===== config.mk =====
export PLATFORM = asap7
export DESIGN_NAME = bcd_seq_ctrl
export DESIGN_NICKNAME = d
export VERILOG_FILES = /design/src/rtl/bcd_pkg.sv /design/src/rtl/bcd_digit.sv /design/src/rtl/bcd_seq_ctrl.sv
export SDC_FILE = /design/constraint.sdc
export NUM_CORES = 1
export LEC_CHECK = 0
export BUFFER_PORTS_ARGS = -buffer_cell BUFx2_ASAP7_75t_R
export CAP_MARGIN = 25
export CORE_MARGIN = 1.2
export CORE_UTILIZATION = 41
export CORNER = TC
export DETAILED_ROUTE_END_ITERATION = 16
export PLACE_DENSITY_LB_ADDON = 0.15
export SYNTH_ARGS = -nofsm -noshare
export SYNTH_HDL_FRONTEND = slang
export SYNTH_SLANG_ARGS = --single-unit

===== constraint.sdc =====
# times in ps, capacitances in fF
create_clock -name clk -period 630 [get_ports clk]
set_input_delay 31.5 -clock clk [delete_from_list [all_inputs] [get_ports clk]]
set_output_delay 31.5 -clock clk [all_outputs]
set_load 5 [all_outputs]

===== src/rtl/bcd_pkg.sv =====
// Shared definitions for the BCD sequence controller: command codes, FSM states,
// digit constants and a nibble validity helper.
package bcd_pkg;

  localparam int          NIB_W     = 4;
  localparam logic [3:0]  MAX_DIGIT = 4'd9;

  typedef enum logic [2:0] {
    OP_NOP   = 3'd0,
    OP_CLEAR = 3'd1,
    OP_LOAD  = 3'd2,
    OP_INC   = 3'd3,
    OP_DEC   = 3'd4,
    OP_RUN   = 3'd5,
    OP_STOP  = 3'd6,
    OP_RSV   = 3'd7
  } cmd_op_e;

  typedef enum logic {
    ST_IDLE = 1'b0,
    ST_RUN  = 1'b1
  } state_e;

  function automatic logic nibble_ok(input logic [NIB_W-1:0] n);
    return n <= MAX_DIGIT;
  endfunction

endpackage


===== src/rtl/bcd_digit.sv =====
// One decade (0-9) digit. Carry/borrow in/out are combinational so a chain of
// these forms a ripple BCD up/down counter. Priority: clear, load, inc, dec.
module bcd_digit
  import bcd_pkg::*;
(
  input  logic             clk,
  input  logic             rst_n,
  input  logic             clr,
  input  logic             load,
  input  logic [NIB_W-1:0] load_val,
  input  logic             inc_in,
  input  logic             dec_in,
  output logic [NIB_W-1:0] digit,
  output logic             inc_out,
  output logic             dec_out
);

  logic [NIB_W-1:0] digit_q, digit_d;

  always_comb begin
    digit_d = digit_q;
    if (clr) begin
      digit_d = '0;
    end else if (load) begin
      digit_d = load_val;
    end else if (inc_in) begin
      digit_d = (digit_q == MAX_DIGIT) ? '0 : digit_q + 4'd1;
    end else if (dec_in) begin
      digit_d = (digit_q == '0) ? MAX_DIGIT : digit_q - 4'd1;
    end
  end

  always_ff @(posedge clk or negedge rst_n) begin
    if (!rst_n) digit_q <= '0;
    else        digit_q <= digit_d;
  end

  assign digit   = digit_q;
  assign inc_out = inc_in && (digit_q == MAX_DIGIT);
  assign dec_out = dec_in && (digit_q == '0);

endmodule


===== src/rtl/bcd_seq_ctrl.sv =====
// Command-driven multi-digit BCD counter: command decode, IDLE/RUN FSM,
// run-mode prescaler, load validity check and one-cycle status pulses.
module bcd_seq_ctrl
  import bcd_pkg::*;
#(
  parameter int DIGITS   = 4,
  parameter int PRESCALE = 4
) (
  input  logic                  clk,
  input  logic                  rst_n,
  input  logic                  cmd_valid,
  output logic                  cmd_ready,
  input  logic [2:0]            cmd_op,
  input  logic [4*DIGITS-1:0]   cmd_data,
  output logic [4*DIGITS-1:0]   bcd_out,
  output logic                  running,
  output logic                  done,
  output logic                  wrap,
  output logic                  err
);

  localparam int             PW         = (PRESCALE > 1) ? $clog2(PRESCALE) : 1;
  localparam logic [PW-1:0]  PRESC_LAST = PW'(PRESCALE - 1);

  state_e         state_q, state_d;
  logic [PW-1:0]  presc_q, presc_d;
  logic           done_q, done_d;
  logic           wrap_q, wrap_d;
  logic           err_q, err_d;

  logic           clr, load, inc, dec, tick, load_ok;
  logic [DIGITS-1:0] nib_bad;
  logic [DIGITS:0]   inc_c, dec_c;
  cmd_op_e        op;

  assign op = cmd_op_e'(cmd_op);

  genvar gi;
  generate
    for (gi = 0; gi < DIGITS; gi++) begin : g_digit
      assign nib_bad[gi] = !nibble_ok(cmd_data[gi*NIB_W +: NIB_W]);

      bcd_digit u_digit (
        .clk      (clk),
        .rst_n    (rst_n),
        .clr      (clr),
        .load     (load),
        .load_val (cmd_data[gi*NIB_W +: NIB_W]),
        .inc_in   (inc_c[gi]),
        .dec_in   (dec_c[gi]),
        .digit    (bcd_out[gi*NIB_W +: NIB_W]),
        .inc_out  (inc_c[gi+1]),
        .dec_out  (dec_c[gi+1])
      );
    end
  endgenerate

  assign load_ok  = ~|nib_bad;
  assign inc_c[0] = inc;
  assign dec_c[0] = dec;

  always_comb begin
    state_d = state_q;
    presc_d = presc_q;
    clr     = 1'b0;
    load    = 1'b0;
    inc     = 1'b0;
    dec     = 1'b0;
    tick    = 1'b0;
    done_d  = 1'b0;
    err_d   = 1'b0;
    case (state_q)
      ST_IDLE: begin
        if (cmd_valid) begin
          case (op)
            OP_NOP, OP_STOP: done_d = 1'b1;
            OP_CLEAR: begin clr = 1'b1; done_d = 1'b1; end
            OP_LOAD: begin
              load   = load_ok;
              done_d = load_ok;
              err_d  = !load_ok;
            end
            OP_INC: begin inc = 1'b1; done_d = 1'b1; end
            OP_DEC: begin dec = 1'b1; done_d = 1'b1; end
            OP_RUN: begin
              state_d = ST_RUN;
              presc_d = '0;
              done_d  = 1'b1;
            end
            default: err_d = 1'b1;
          endcase
        end
      end
      ST_RUN: begin
        tick    = (presc_q == PRESC_LAST);
        presc_d = tick ? '0 : presc_q + PW'(1);
        inc     = tick;
        if (cmd_valid) begin
          case (op)
            OP_NOP: done_d = 1'b1;
            // A coincident tick still lands; the FSM leaves RUN afterwards.
            OP_STOP: begin state_d = ST_IDLE; done_d = 1'b1; end
            OP_CLEAR: begin
              clr     = 1'b1;
              inc     = 1'b0;
              presc_d = '0;
              done_d  = 1'b1;
            end
            default: err_d = 1'b1;
          endcase
        end
      end
      default: state_d = ST_IDLE;
    endcase
    wrap_d = inc_c[DIGITS] | dec_c[DIGITS];
  end

  always_ff @(posedge clk or negedge rst_n) begin
    if (!rst_n) begin
      state_q <= ST_IDLE;
      presc_q <= '0;
      done_q  <= 1'b0;
      wrap_q  <= 1'b0;
      err_q   <= 1'b0;
    end else begin
      state_q <= state_d;
      presc_q <= presc_d;
      done_q  <= done_d;
      wrap_q  <= wrap_d;
      err_q   <= err_d;
    end
  end

  assign cmd_ready = 1'b1;
  assign running   = (state_q == ST_RUN);
  assign done      = done_q;
  assign wrap      = wrap_q;
  assign err       = err_q;

endmodule

===== asap7_excerpts/config.mk =====
# Some lines of asap7/config.mk
# A value set with ?= is a default, which the design's own settings replace.
export DONT_USE_CELLS          = *x1p*_ASAP7* *xp*_ASAP7*
export DONT_USE_CELLS          += SDF* ICG*
export MIN_ROUTING_LAYER       ?= M2
export MIN_CLK_ROUTING_LAYER   ?= M4
export MAX_ROUTING_LAYER       ?= M7

===== asap7_excerpts/tech.lef =====
# Some lines of asap7/lef/asap7_tech_1x_201209.lef
LAYER M1
  TYPE ROUTING ;
  DIRECTION VERTICAL ;
  PITCH 0.036 ;
  WIDTH 0.018 ;
END M1
LAYER M2
  TYPE ROUTING ;
  DIRECTION HORIZONTAL ;
  WIDTH 0.018 ;
  PITCH 0.045 0.036 ;
END M2
LAYER M3
  TYPE ROUTING ;
  DIRECTION VERTICAL ;
  PITCH 0.036 ;
  WIDTH 0.018 ;
END M3
LAYER M4
  TYPE ROUTING ;
  DIRECTION HORIZONTAL ;
  PITCH 0.048 ;
  WIDTH 0.024 ;
END M4
LAYER M5
  TYPE ROUTING ;
  DIRECTION VERTICAL ;
  PITCH 0.048 ;
  WIDTH 0.024 ;
END M5
LAYER M6
  TYPE ROUTING ;
  DIRECTION HORIZONTAL ;
  PITCH 0.064 ;
  WIDTH 0.032 ;
END M6
LAYER M7
  TYPE ROUTING ;
  DIRECTION VERTICAL ;
  PITCH 0.064 ;
  WIDTH 0.032 ;
  TYPE ROUTING ;
  DIRECTION VERTICAL ;
END M7
# Some lines of asap7/lef/asap7sc7p5t_28_R_1x_220121a.lef
SITE asap7sc7p5t
  CLASS CORE ;
  SIZE 0.054 BY 0.270 ;
END asap7sc7p5t

===== asap7_excerpts/setRC.tcl =====
# Some lines of asap7/setRC.tcl
# Resistance in kohm and capacitance in fF, per um of wire. Final timing uses extracted values instead.
set_layer_rc -layer M2 -resistance 4.62311E-02 -capacitance 1.84542E-01
set_layer_rc -layer M3 -resistance 3.63251E-02 -capacitance 1.53955E-01
set_layer_rc -layer M4 -resistance 2.03083E-02 -capacitance 1.89434E-01
set_layer_rc -layer M5 -resistance 1.93005E-02 -capacitance 1.71593E-01
set_layer_rc -layer M6 -resistance 1.18619E-02 -capacitance 1.76146E-01
set_layer_rc -layer M7 -resistance 1.25311E-02 -capacitance 1.47030E-01
set_wire_rc -signal -resistance 3.23151E-02 -capacitance 1.73323E-01
set_wire_rc -clock -resistance 5.13971E-02 -capacitance 1.44549E-01

===== asap7_excerpts/cells.lib =====
/* Excerpt of the cell library that the flow read, with its values unchanged. Cells: for some kinds
   of gate, the type with the most total area after synthesis. It also covers part of the worst
   setup path after layout. Delay tables are given for some arcs of that path. The other tables are
   samples, cut to their first index points. All files have the units and conditions of the first.
   Other cells, attributes and tables are omitted. */
/* asap7/lib/NLDM/asap7sc7p5t_AO_RVT_TT_nldm_211120.lib.gz */
library (asap7sc7p5t_AO_RVT_TT_nldm_211120) {
  delay_model : table_lookup;
  capacitive_load_unit (1,ff);
  leakage_power_unit : "1pW";
  time_unit : "1ps";
  voltage_unit : "1V";
  nom_temperature : 25;
  nom_voltage : 0.7;
  operating_conditions (PVT_0P7V_25C) {
    process : 1;
    temperature : 25;
    voltage : 0.7;
  }
  cell (AO21x1_ASAP7_75t_R) {
    area : 0.08748;
    leakage_power () {
      value : 121.333;
    }
    pin (Y) {
      direction : output;
      function : "(A1 * A2) + (B)";
    }
    pin (A1) {
      direction : input;
      capacitance : 0.556025;
    }
    pin (A2) {
      direction : input;
      capacitance : 0.57002;
    }
    pin (B) {
      direction : input;
      capacitance : 0.570737;
    }
  }
}
/* asap7/lib/NLDM/asap7sc7p5t_OA_RVT_TT_nldm_211120.lib.gz */
library (asap7sc7p5t_OA_RVT_TT_nldm_211120) {
  lu_table_template (delay_template_7x7_x1) {
    variable_1 : input_net_transition;
    variable_2 : total_output_net_capacitance;
  }
  cell (OAI21x1_ASAP7_75t_R) {
    area : 0.11664;
    pin (Y) {
      direction : output;
      function : "(!A1 * !A2) + (!B)";
      timing () {
        related_pin : "A2";
        timing_sense : negative_unate;
        timing_type : combinational;
        cell_rise (delay_template_7x7_x1) {
          index_1 ("5, 10, 20, 40, 80, 160, 320");
          index_2 ("0.72, 1.44, 2.88, 5.76, 11.52, 23.04, 46.08");
          values ( \
            "10.3322, 13.1683, 18.7966, 29.9517, 52.2451, 96.7766, 185.788", \
            "11.6909, 14.5349, 20.1832, 31.3675, 53.6559, 98.1501, 187.188", \
            "14.1583, 17.2087, 22.8561, 34.0502, 56.3046, 100.952, 189.98", \
            "17.7709, 21.4119, 27.9083, 39.3948, 61.8334, 106.403, 195.057", \
            "22.9054, 27.3503, 35.5232, 49.1045, 72.5953, 117.166, 206.036", \
            "29.9966, 36.0839, 46.4939, 63.1631, 91.4179, 138.746, 228.205", \
            "40.5997, 48.6266, 61.9226, 83.4973, 119.041, 175.968, 270.975" \
          );
        }
      }
    }
    pin (A1) {
      direction : input;
      capacitance : 1.1124;
    }
    pin (A2) {
      direction : input;
      capacitance : 0.952497;
    }
    pin (B) {
      direction : input;
      capacitance : 1.25069;
    }
  }
}
/* asap7/lib/NLDM/asap7sc7p5t_SEQ_RVT_TT_nldm_220123.lib */
library (asap7sc7p5t_SEQ_RVT_TT_nldm_220123) {
  lu_table_template (delay_template_7x7) {
    variable_1 : input_net_transition;
    variable_2 : total_output_net_capacitance;
  }
  power_lut_template (passive_power_template_7x1) {
    variable_1 : input_transition_time;
  }
  cell (DFFASRHQNx1_ASAP7_75t_R) {
    area : 0.37908;
    leakage_power () {
      value : 288.555;
    }
    pin (QN) {
      direction : output;
      function : "IQN";
      timing () {
        related_pin : "CLK";
        timing_sense : non_unate;
        timing_type : rising_edge;
        cell_rise (delay_template_7x7) {
          index_1 ("5, 10, 20, 40, 80, 160, 320");
          index_2 ("0.72, 1.44, 2.88, 5.76, 11.52, 23.04, 46.08");
          values ( \
            "51.286, 56.4726, 65.0016, 79.1087, 103.387, 149.391, 240.437", \
            "53.0107, 58.1956, 66.7304, 80.8384, 105.117, 151.12, 242.151", \
            "56.3661, 61.5683, 70.0939, 84.197, 108.496, 154.343, 245.679", \
            "61.9452, 67.1315, 75.668, 89.7751, 114.05, 160.054, 251.087", \
            "69.8395, 75.034, 83.5705, 97.6775, 121.97, 167.944, 259.157", \
            "80.5917, 85.7686, 94.3048, 108.414, 132.658, 178.637, 269.669", \
            "94.6007, 99.7828, 108.309, 122.414, 146.703, 192.672, 283.54" \
          );
        }
      }
    }
    pin (CLK) {
      direction : input;
      capacitance : 0.462899;
      internal_power () {
        when : "(!D * !RESETN * !SETN * !QN)";
        rise_power (passive_power_template_7x1) {
          index_1 ("5, 10, 20");
          values ( \
            "0.267014, 0.264108, 0.259228" \
          );
        }
      }
    }
    pin (D) {
      direction : input;
      capacitance : 0.561679;
    }
    pin (RESETN) {
      direction : input;
      capacitance : 0.73979;
    }
    pin (SETN) {
      direction : input;
      capacitance : 1.07945;
    }
    ff (IQN,IQNN) {
      clear : "!SETN";
      clocked_on : "CLK";
      next_state : "!D";
      preset : "!RESETN";
    }
  }
}
/* asap7/lib/NLDM/asap7sc7p5t_SIMPLE_RVT_TT_nldm_211120.lib.gz */
library (asap7sc7p5t_SIMPLE_RVT_TT_nldm_211120) {
  power_lut_template (power_template_7x7_x1) {
    variable_1 : input_transition_time;
    variable_2 : total_output_net_capacitance;
  }
  cell (AND3x1_ASAP7_75t_R) {
    area : 0.08748;
    leakage_power () {
      value : 100.76;
    }
    pin (Y) {
      direction : output;
      function : "(A * B * C)";
      internal_power () {
        related_pin : "C";
        rise_power (power_template_7x7_x1) {
          index_1 ("5, 10");
          index_2 ("0.72, 1.44");
          values ( \
            "0.0961498, 0.100344", \
            "0.092988, 0.09699" \
          );
        }
      }
    }
    pin (A) {
      direction : input;
      capacitance : 0.589755;
    }
    pin (B) {
      direction : input;
      capacitance : 0.553015;
    }
    pin (C) {
      direction : input;
      capacitance : 0.55229;
    }
  }
}

After elaboration in Yosys (flattened, before gate mapping)
Index checks and enable logic that the tools add are counted.
{"block": "totals", "ff_bits": 22, "out_inout_bits": 21}
{"block": "op_classes", "addsub": 9, "n_lt_le_gt_ge": 4, "n_eq_ne": 13, "n_mux": 58, "bitwise": 2, "n_reduce_logical": 26}
{"op": "2-to-1 mux 4 bit", "n": 24}
{"op": "2-to-1 mux 1 bit", "n": 22}
{"op": "adder 4 x 1 -> 4 bit, second input constant", "n": 4}
{"op": "== test 4 bit, second input constant", "n": 4}
{"op": "<= comparator 4 bit, second input constant", "n": 4}
{"op": "zero test 4 bit", "n": 4}
{"op": "nonzero test 4 bit", "n": 4}
{"op": "subtractor 4 x 1 -> 4 bit, second input constant", "n": 4}
{"op": "one-hot mux 1 bit (2 select lines)", "n": 6}
{"op": "2-to-1 mux 2 bit", "n": 5}
{"op": "== test 3 bit, second input constant", "n": 3}
{"op": "logical AND 1 bit", "n": 8}
{"op": "== test 3 x 2 -> 1 bit, second input constant", "n": 2}
{"op": "OR reduction 6 bit", "n": 1}
{"op": "zero test 1 bit", "n": 5}
{"op": "one-hot mux 2 bit (2 select lines)", "n": 1}
{"op": "OR reduction 4 bit", "n": 1}
{"op": "== test 3 x 1 -> 1 bit, second input constant", "n": 1}
{"op": "zero test 3 bit", "n": 1}
{"op": "OR reduction 3 bit", "n": 1}
{"op": "adder 2 x 1 -> 2 bit, second input constant", "n": 1}
{"op": "== test 2 bit, second input constant", "n": 1}
{"op": "inequality test 2 x 1 -> 1 bit, second input constant", "n": 1}
{"op": "inequality test 2 bit, second input constant", "n": 1}
{"op": "other kinds (3)", "n": 3}

Longest topological paths before layout
{"block": "logic_depth", "depth_word": 11, "ltp_mapped": 9, "mapped_depth_nobuf": 7}

Hierarchy
A second synthesis with hierarchy kept.
{"block": "unflattened", "cells_unflattened": 246, "hier_area_um2": 29.714}
{"module": "bcd_digit", "instances": 4, "cells_per_inst": 49, "area_each_um2": 5.847, "seq_area_each_um2": 1.516}
{"module": "bcd_seq_ctrl", "instances": 1, "cells_per_inst": 50, "area_each_um2": 6.328, "seq_area_each_um2": 2.274}

Worst setup path before layout
OpenSTA, ideal clock, no wires.
{"block": "synth_timing", "path_type": "reg-to-reg", "startpoint": "register g_digit[0].u_digit.digit_q[1]", "endpoint": "register g_digit[3].u_digit.digit_q[2]", "setup_time_ps": 23.3, "t_arrival_ps": 325.6, "required_time_ps": 606.7, "slack_ps": 281.1, "stages_incl_launch_ff": 8, "n_path_buf": 0, "path_cell_list": "DFFASRHQNx1 > INVx1 > OR4x1 > OR3x1 > OR2x2 > OR4x1 > OA211x2 > OAI21x1"}
{"block": "synth_via", "elab_chain_len": 7}
{"item": "start, declared", "line_no": "bcd_digit.sv:18", "text": "logic [NIB_W-1:0] digit_q, digit_d;"}
{"item": "start signal, assigned", "line_no": "bcd_digit.sv:35", "text": "else digit_q <= digit_d;"}
{"item": "== test 4 bit", "line_no": "bcd_digit.sv:39", "text": "assign inc_out = inc_in && (digit_q == MAX_DIGIT);"}
{"item": "logical AND 1 bit (3 in series)", "line_no": "bcd_digit.sv:39"}
{"item": "2-to-1 mux 4 bit", "line_no": "bcd_digit.sv:26", "text": "end else if (inc_in) begin"}
{"item": "2-to-1 mux 4 bit", "line_no": "bcd_digit.sv:24", "text": "end else if (load) begin"}
{"item": "2-to-1 mux 4 bit", "line_no": "bcd_digit.sv:22", "text": "if (clr) begin"}
{"item": "end signal, assigned", "line_no": "bcd_digit.sv:35"}
{"item": "end, declared", "line_no": "bcd_digit.sv:18"}
Parallel ways exist; a longest one is shown, timed or not.
A chain may end at the register's enable or synchronous reset.

Worst setup path in the final report
{"block": "layout_timing", "startpoint": "register state_q, in the netlist running", "endpoint": "register g_digit[3].u_digit.digit_q[2]"}
{"block": "layout_via", "elab_chain_len": 8}
{"item": "start, declared", "line_no": "bcd_seq_ctrl.sv:25", "text": "state_e state_q, state_d;"}
{"item": "start signal, assigned", "line_no": "bcd_seq_ctrl.sv:126", "text": "state_q <= state_d;"}
{"item": "NOT 1 bit"}
{"item": "one-hot mux 1 bit (2 select lines)", "line_no": "bcd_seq_ctrl.sv:72", "text": "case (state_q)"}
{"item": "logical AND 1 bit (3 in series)", "line_no": "bcd_digit.sv:39"}
{"item": "2-to-1 mux 4 bit", "line_no": "bcd_digit.sv:26"}
{"item": "2-to-1 mux 4 bit", "line_no": "bcd_digit.sv:24"}
{"item": "2-to-1 mux 4 bit", "line_no": "bcd_digit.sv:22"}
Parallel ways exist; a longest one is shown, timed or not.

Cells and area after synthesis, for the excerpt's cell types
{"lib_cell": "DFFASRHQNx1", "n": 22, "total_area_um2": 8.340}
{"lib_cell": "AND3x1", "n": 20, "total_area_um2": 1.750}
{"lib_cell": "AO21x1", "n": 20, "total_area_um2": 1.750}
{"lib_cell": "OAI21x1", "n": 6, "total_area_um2": 0.700}
{"lib_cell": "other types (33)", "n": 198, "total_area_um2": 19.552}
{"lib_cell": "all cells", "n": 266, "total_area_um2": 32.091}

Worst setup path after layout, arc by arc
With extracted wires. A load is pins plus wire; the timer also models wire resistance, so a delay can differ from the table's value at that load.
{"block": "layout_path_start", "path_type": "reg-to-reg", "launch_clock_arrival_ps": 49.2}
{"lib_cell": "DFFASRHQNx1", "pins": "CLK to QN", "edge_in_out": "rise to rise", "input_wire_delay_ps": 0.0, "input_transition_ps": 40.9, "load_fF": 11.74, "arc_delay_ps": 114.8}
{"lib_cell": "INVx8", "pins": "A to Y", "edge_in_out": "rise to fall", "input_wire_delay_ps": 0.4, "input_transition_ps": 116.8, "load_fF": 5.15, "arc_delay_ps": 18.2}
{"lib_cell": "OR5x1", "pins": "E to Y", "edge_in_out": "fall to fall", "input_wire_delay_ps": 0.2, "input_transition_ps": 23.3, "load_fF": 5.90, "arc_delay_ps": 72.7}
{"lib_cell": "AND2x4", "pins": "A to Y", "edge_in_out": "fall to fall", "input_wire_delay_ps": 0.5, "input_transition_ps": 53.3, "load_fF": 6.57, "arc_delay_ps": 38.3}
{"lib_cell": "OR2x2", "pins": "A to Y", "edge_in_out": "fall to fall", "input_wire_delay_ps": 0.8, "input_transition_ps": 17.7, "load_fF": 2.47, "arc_delay_ps": 29.0}
{"lib_cell": "OR4x1", "pins": "D to Y", "edge_in_out": "fall to fall", "input_wire_delay_ps": 0.1, "input_transition_ps": 15.0, "load_fF": 0.58, "arc_delay_ps": 37.8}
{"lib_cell": "OA211x2", "pins": "B to Y", "edge_in_out": "fall to fall", "input_wire_delay_ps": 0.0, "input_transition_ps": 13.8, "load_fF": 1.02, "arc_delay_ps": 36.9}
{"lib_cell": "OAI21x1", "pins": "A2 to Y", "edge_in_out": "fall to rise", "input_wire_delay_ps": 0.0, "input_transition_ps": 13.8, "load_fF": 0.64, "arc_delay_ps": 12.3}
{"block": "layout_capture", "t_arrival_ps": 411.4, "required_time_ps": 662.9, "slack_ps": 251.4}

==> out/summary.json <==
{
  "result_of_the_run": {"value": "finished, final reports clean"},
  "post-route-period-util": {"value": 60.09, "unit": "%"},
  "internal_power": {"value": 0.1417, "unit": "mW"},
  "worst_clock_skew": {"value": 4.123, "unit": "ps"},
  "final-hold-violation-count": {"value": 0},
  "yosys_register_bits": {"value": 22},
  "synth_area_leader_cell": {"value": "DFFASRHQNx1"},
  "routabilityCongestion": {"value": 0.5645},
  "cts_hold_buf": {"value": 2},
  "clock_tree_from_tritoncts": {"value": "built"},
  "numCtsBuffers": {"value": 3},
  "cts.path.max_buffers": {"value": 2},
  "routed_via_density": {"value": 7.362},
  "area_delta_synth_final": {"value": 13.63, "unit": "%"},
  "startpoint_type": {"value": "flip-flop"},
  "n_antenna_cell": {"value": 0},
  "timing.final.setup_violations": {"value": 0},
  "dp.cells": {"value": 372},
  "htree_num_levels": {"value": 1},
  "wirelength_m2": {"value": 281, "unit": "µm"},
  "first_global_vias": {"value": 2427},
  "area_of_the_placeable_core": {"value": 76.05, "unit": "µm²"},
  "slew_headroom": {"value": 51.50, "unit": "%"},
  "crit_path_cell_trace": {"value": "INVx8 > OR5x1 > AND2x4 > OR2x2 > OR4x1 > OA211x2 > OAI21x1"},
  "drt-pass1-iter-count": {"value": 4},
  "rrSetupSlack": {"value": 251, "unit": "ps"},
  "grtUsageTotal": {"value": 7.101, "unit": "%"},
  "total_gr_overflow": {"value": 0},
  "power_leakage": {"value": 27.15, "unit": "nW"},
  "die-width": {"value": 11.25, "unit": "µm"},
  "finish.utilization": {"value": 47.95, "unit": "%"},
  "whs_path_cells": {"value": 2},
  "m3RoutedLength": {"value": 357, "unit": "µm"},
  "wire_length_of_the_first_global_routing_pass": {"value": 1175, "unit": "µm"},
  "timing.final.ws_setup": {"value": 251.4, "unit": "ps"},
  "mappedNetlistArea": {"value": 32.09, "unit": "µm²"},
  "power_frac_clock": {"value": 8.9, "unit": "%"},
  "cts_resized": {"value": 0},
  "path_depth": {"value": 7},
  "worst_min_delay_path_class": {"value": "input pin to flip-flop"},
  "synth.top_cells.by_area": {"value": "DFFASRHQNx1 (26%), AND3x1 (5.5%), AO21x1 (5.5%), NAND2x1 (4.6%), NOR2x1 (4.4%)"},
  "start_util": {"value": 42.20, "unit": "%"},
  "die_area": {"value": 126.5, "unit": "µm²"},
  "cts_root_buffer": {"value": "BUFx2"},
  "max-vdd-ir-drop": {"value": 1.288, "unit": "mV"},
  "postCtsSetupRepairBufs": {"value": 0},
  "measured_slew_at_the_worst_slew_check_pin": {"value": 155.2, "unit": "ps"},
  "postSynthCellCount": {"value": 266},
  "std_cell_rows": {"value": 32},
  "net_count_of_the_finished_layout": {"value": 337},
  "rsz0062_at_grt": {"value": "no"},
  "portBuffers": {"value": 41},
  "critPathTopFamily": {"value": "simple AND/OR/NAND/NOR gates"},
  "detailed_route_via_count": {"value": 2783},
  "clk_pin_slew": {"value": 41, "unit": "ps"},
  "fill_cells": {"value": 444},
  "detail_route.drc_violations": {"value": 0},
  "grt_max_degree": {"value": 23},
  "synth_seq_area_share": {"value": 25.99, "unit": "%"},
  "swShare": {"value": 46.87, "unit": "%"},
  "synthArstFlopShare": {"value": 100.0, "unit": "%"},
  "topRoutingLayerUsed": {"value": "M5"},
  "path_max_fanout": {"value": 10},
  "dp.final_hpwl": {"value": 566.3, "unit": "µm"},
  "avgRoutedWirePerCell": {"value": 1.979, "unit": "µm"},
  "io-pin-count": {"value": 43},
  "switching_power": {"value": 0.1250, "unit": "mW"},
  "detail_route.iter0.violations": {"value": 71},
  "antenna_left": {"value": 0},
  "number_of_unique_standard_cell_types_used_by_synthesis": {"value": 37},
  "cpPeakStageDelay": {"value": 115, "unit": "ps"},
  "m4_length": {"value": 87, "unit": "µm"},
  "most-common-layout-cells": {"value": "BUFx2 (46), INVx1 (25), TIEHIx1 (23)"},
  "layout.cells.most_common": {"value": "BUFx2"},
  "timing.critical_path.slowest_stage_cell": {"value": "DFFASRHQNx1"},
  "worst-r2r-cell-count": {"value": 7},
  "layout-drive-gt1-share": {"value": 31.85, "unit": "%"},
  "synthesis.yosys.warnings": {"value": 1},
  "die_height": {"value": 11.25, "unit": "µm"},
  "synth_top_area_share": {"value": 25.99, "unit": "%"},
  "timing_worst_setup_path_type": {"value": "flip-flop to flip-flop"},
  "maxClockFrequency": {"value": 2.642, "unit": "GHz"},
  "slew_viol_final": {"value": 0},
  "combPwrFrac": {"value": 60.1, "unit": "%"},
  "period_minus_slack": {"value": 378.6, "unit": "ps"},
  "p_per_area": {"value": 7314, "unit": "nW/µm²"},
  "cap_viol_max_count": {"value": 0},
  "pre_cts_slack": {"value": 257.3, "unit": "ps"},
  "cp_data_required_time": {"value": 663, "unit": "ps"},
  "worst-endpoint-arrival": {"value": 411, "unit": "ps"},
  "cts.sink_count": {"value": 22},
  "seqPwrFrac": {"value": 30.9, "unit": "%"},
  "timing.critical_path.buf_inv": {"value": 1},
  "drt_wl_total": {"value": 748, "unit": "µm"},
  "setup-tns-final": {"value": 0, "unit": "ps"},
  "worst_skew_late_latency": {"value": 49, "unit": "ps"},
  "postSynth.topFlopCell": {"value": "DFFASRHQNx1"},
  "timing.critical_path.to_type": {"value": "flip-flop"},
  "final_cell_count_no_fill": {"value": 378},
  "synth.avg_cell_area": {"value": 0.1206, "unit": "µm²"},
  "timing.hold.ws": {"value": 3.953, "unit": "ps"}
}
-- registers in the layout, indices dropped and copies added, names as in the netlist --
register / count
g_digit.u_digit.digit: 16
done: 1
err: 1
running: 1
presc_q: 2
wrap: 1
-- metal layers --
| metal | GRT usage [%] | vias up |
|---|---|---|
| M1 | - | 1032 |
| M2 | 16.58 | 1510 |
| M3 | 14.15 | 216 |
| M4 | 2.119 | 25 |
| M5 | 1.597 | 0 |
| M6 | 0 | 0 |
| M7 | 0 | - |
-- logic make-up after synthesis --
logic type / Yosys count / synth area share [%]
compound gates: 75 / 27.26
xor+xnor: 8 / 4.044
buf+inv: 50 / 10.59
flops: 22 / 25.99
other cells: 1 / 0.1363
simple gates: 110 / 31.99
-- power groups by stage --
stage | Sequential [mW] | Clock (mW) | Combinational, mW
2_1_floorplan | 0.0631 | 0 | 0.163
3_3_place_gp | 0.0838 | 0 | 0.160
3_5_place_dp | 0.0837 | 0 | 0.160
4_1_cts | 0.0825 | 0.0244 | 0.160
5_1_grt | 0.0843 | 0.0253 | 0.167
6_report | 0.0825 | 0.0238 | 0.160
-- path summary, 6_finish.rpt --
check	from	to
worst min-delay path	cmd_valid	done
min in group asynchronous	rst_n	err
worst max-delay path	running	g_digit[3].u_digit.digit[2]
worst max register to register	running	g_digit[3].u_digit.digit[2]
worst min register to register	g_digit[2].u_digit.digit[2]	g_digit[2].u_digit.digit[2]
max in group asynchronous	rst_n	g_digit[1].u_digit.digit[1]
-- stage by stage --
stage / total power, mW / cell area (µm²)
2_1_floorplan: 0.2262 / 33.05
5_1_grt: 0.2768 / 36.46
6_report: 0.2667 / 36.46
3_3_place_gp: 0.2436 / 35.93
4_1_cts: 0.2673 / 36.46
3_5_place_dp: 0.2436 / 35.93
-- final cells by class --
type / instances / area (µm²) / area share, %
clock buffer: 4 / 0.3937 / 1.080
inverter: 29 / 1.414 / 3.878
multi-input combinational: 193 / 20.31 / 55.70
sequential: 22 / 8.340 / 22.87
tap: 64 / 1.866 / 5.118
tie: 23 / 1.006 / 2.759
timing repair buffer: 43 / 3.135 / 8.597
-- synthesized netlist by cell type, types with 8 or more instances --
library cell	number
OA21x2	10
AND3x1	20
NOR2x1	16
AND2x2	12
NAND2x1	17
OR3x1	9
AND4x1	10
OA211x2	11
INVx1	25
OR4x1	12
AO21x1	20
BUFx3	8
BUFx2	10
DFFASRHQNx1	22
-- worst register-to-register path: stages (launching register included) --
cell and delay, ps:
DFFASRHQNx1 115, INVx8 19, OR5x1 73, AND2x4 39
OR2x2 30, OR4x1 38, OA211x2 37, OAI21x1 12
(Power assumes the default switching activity.)
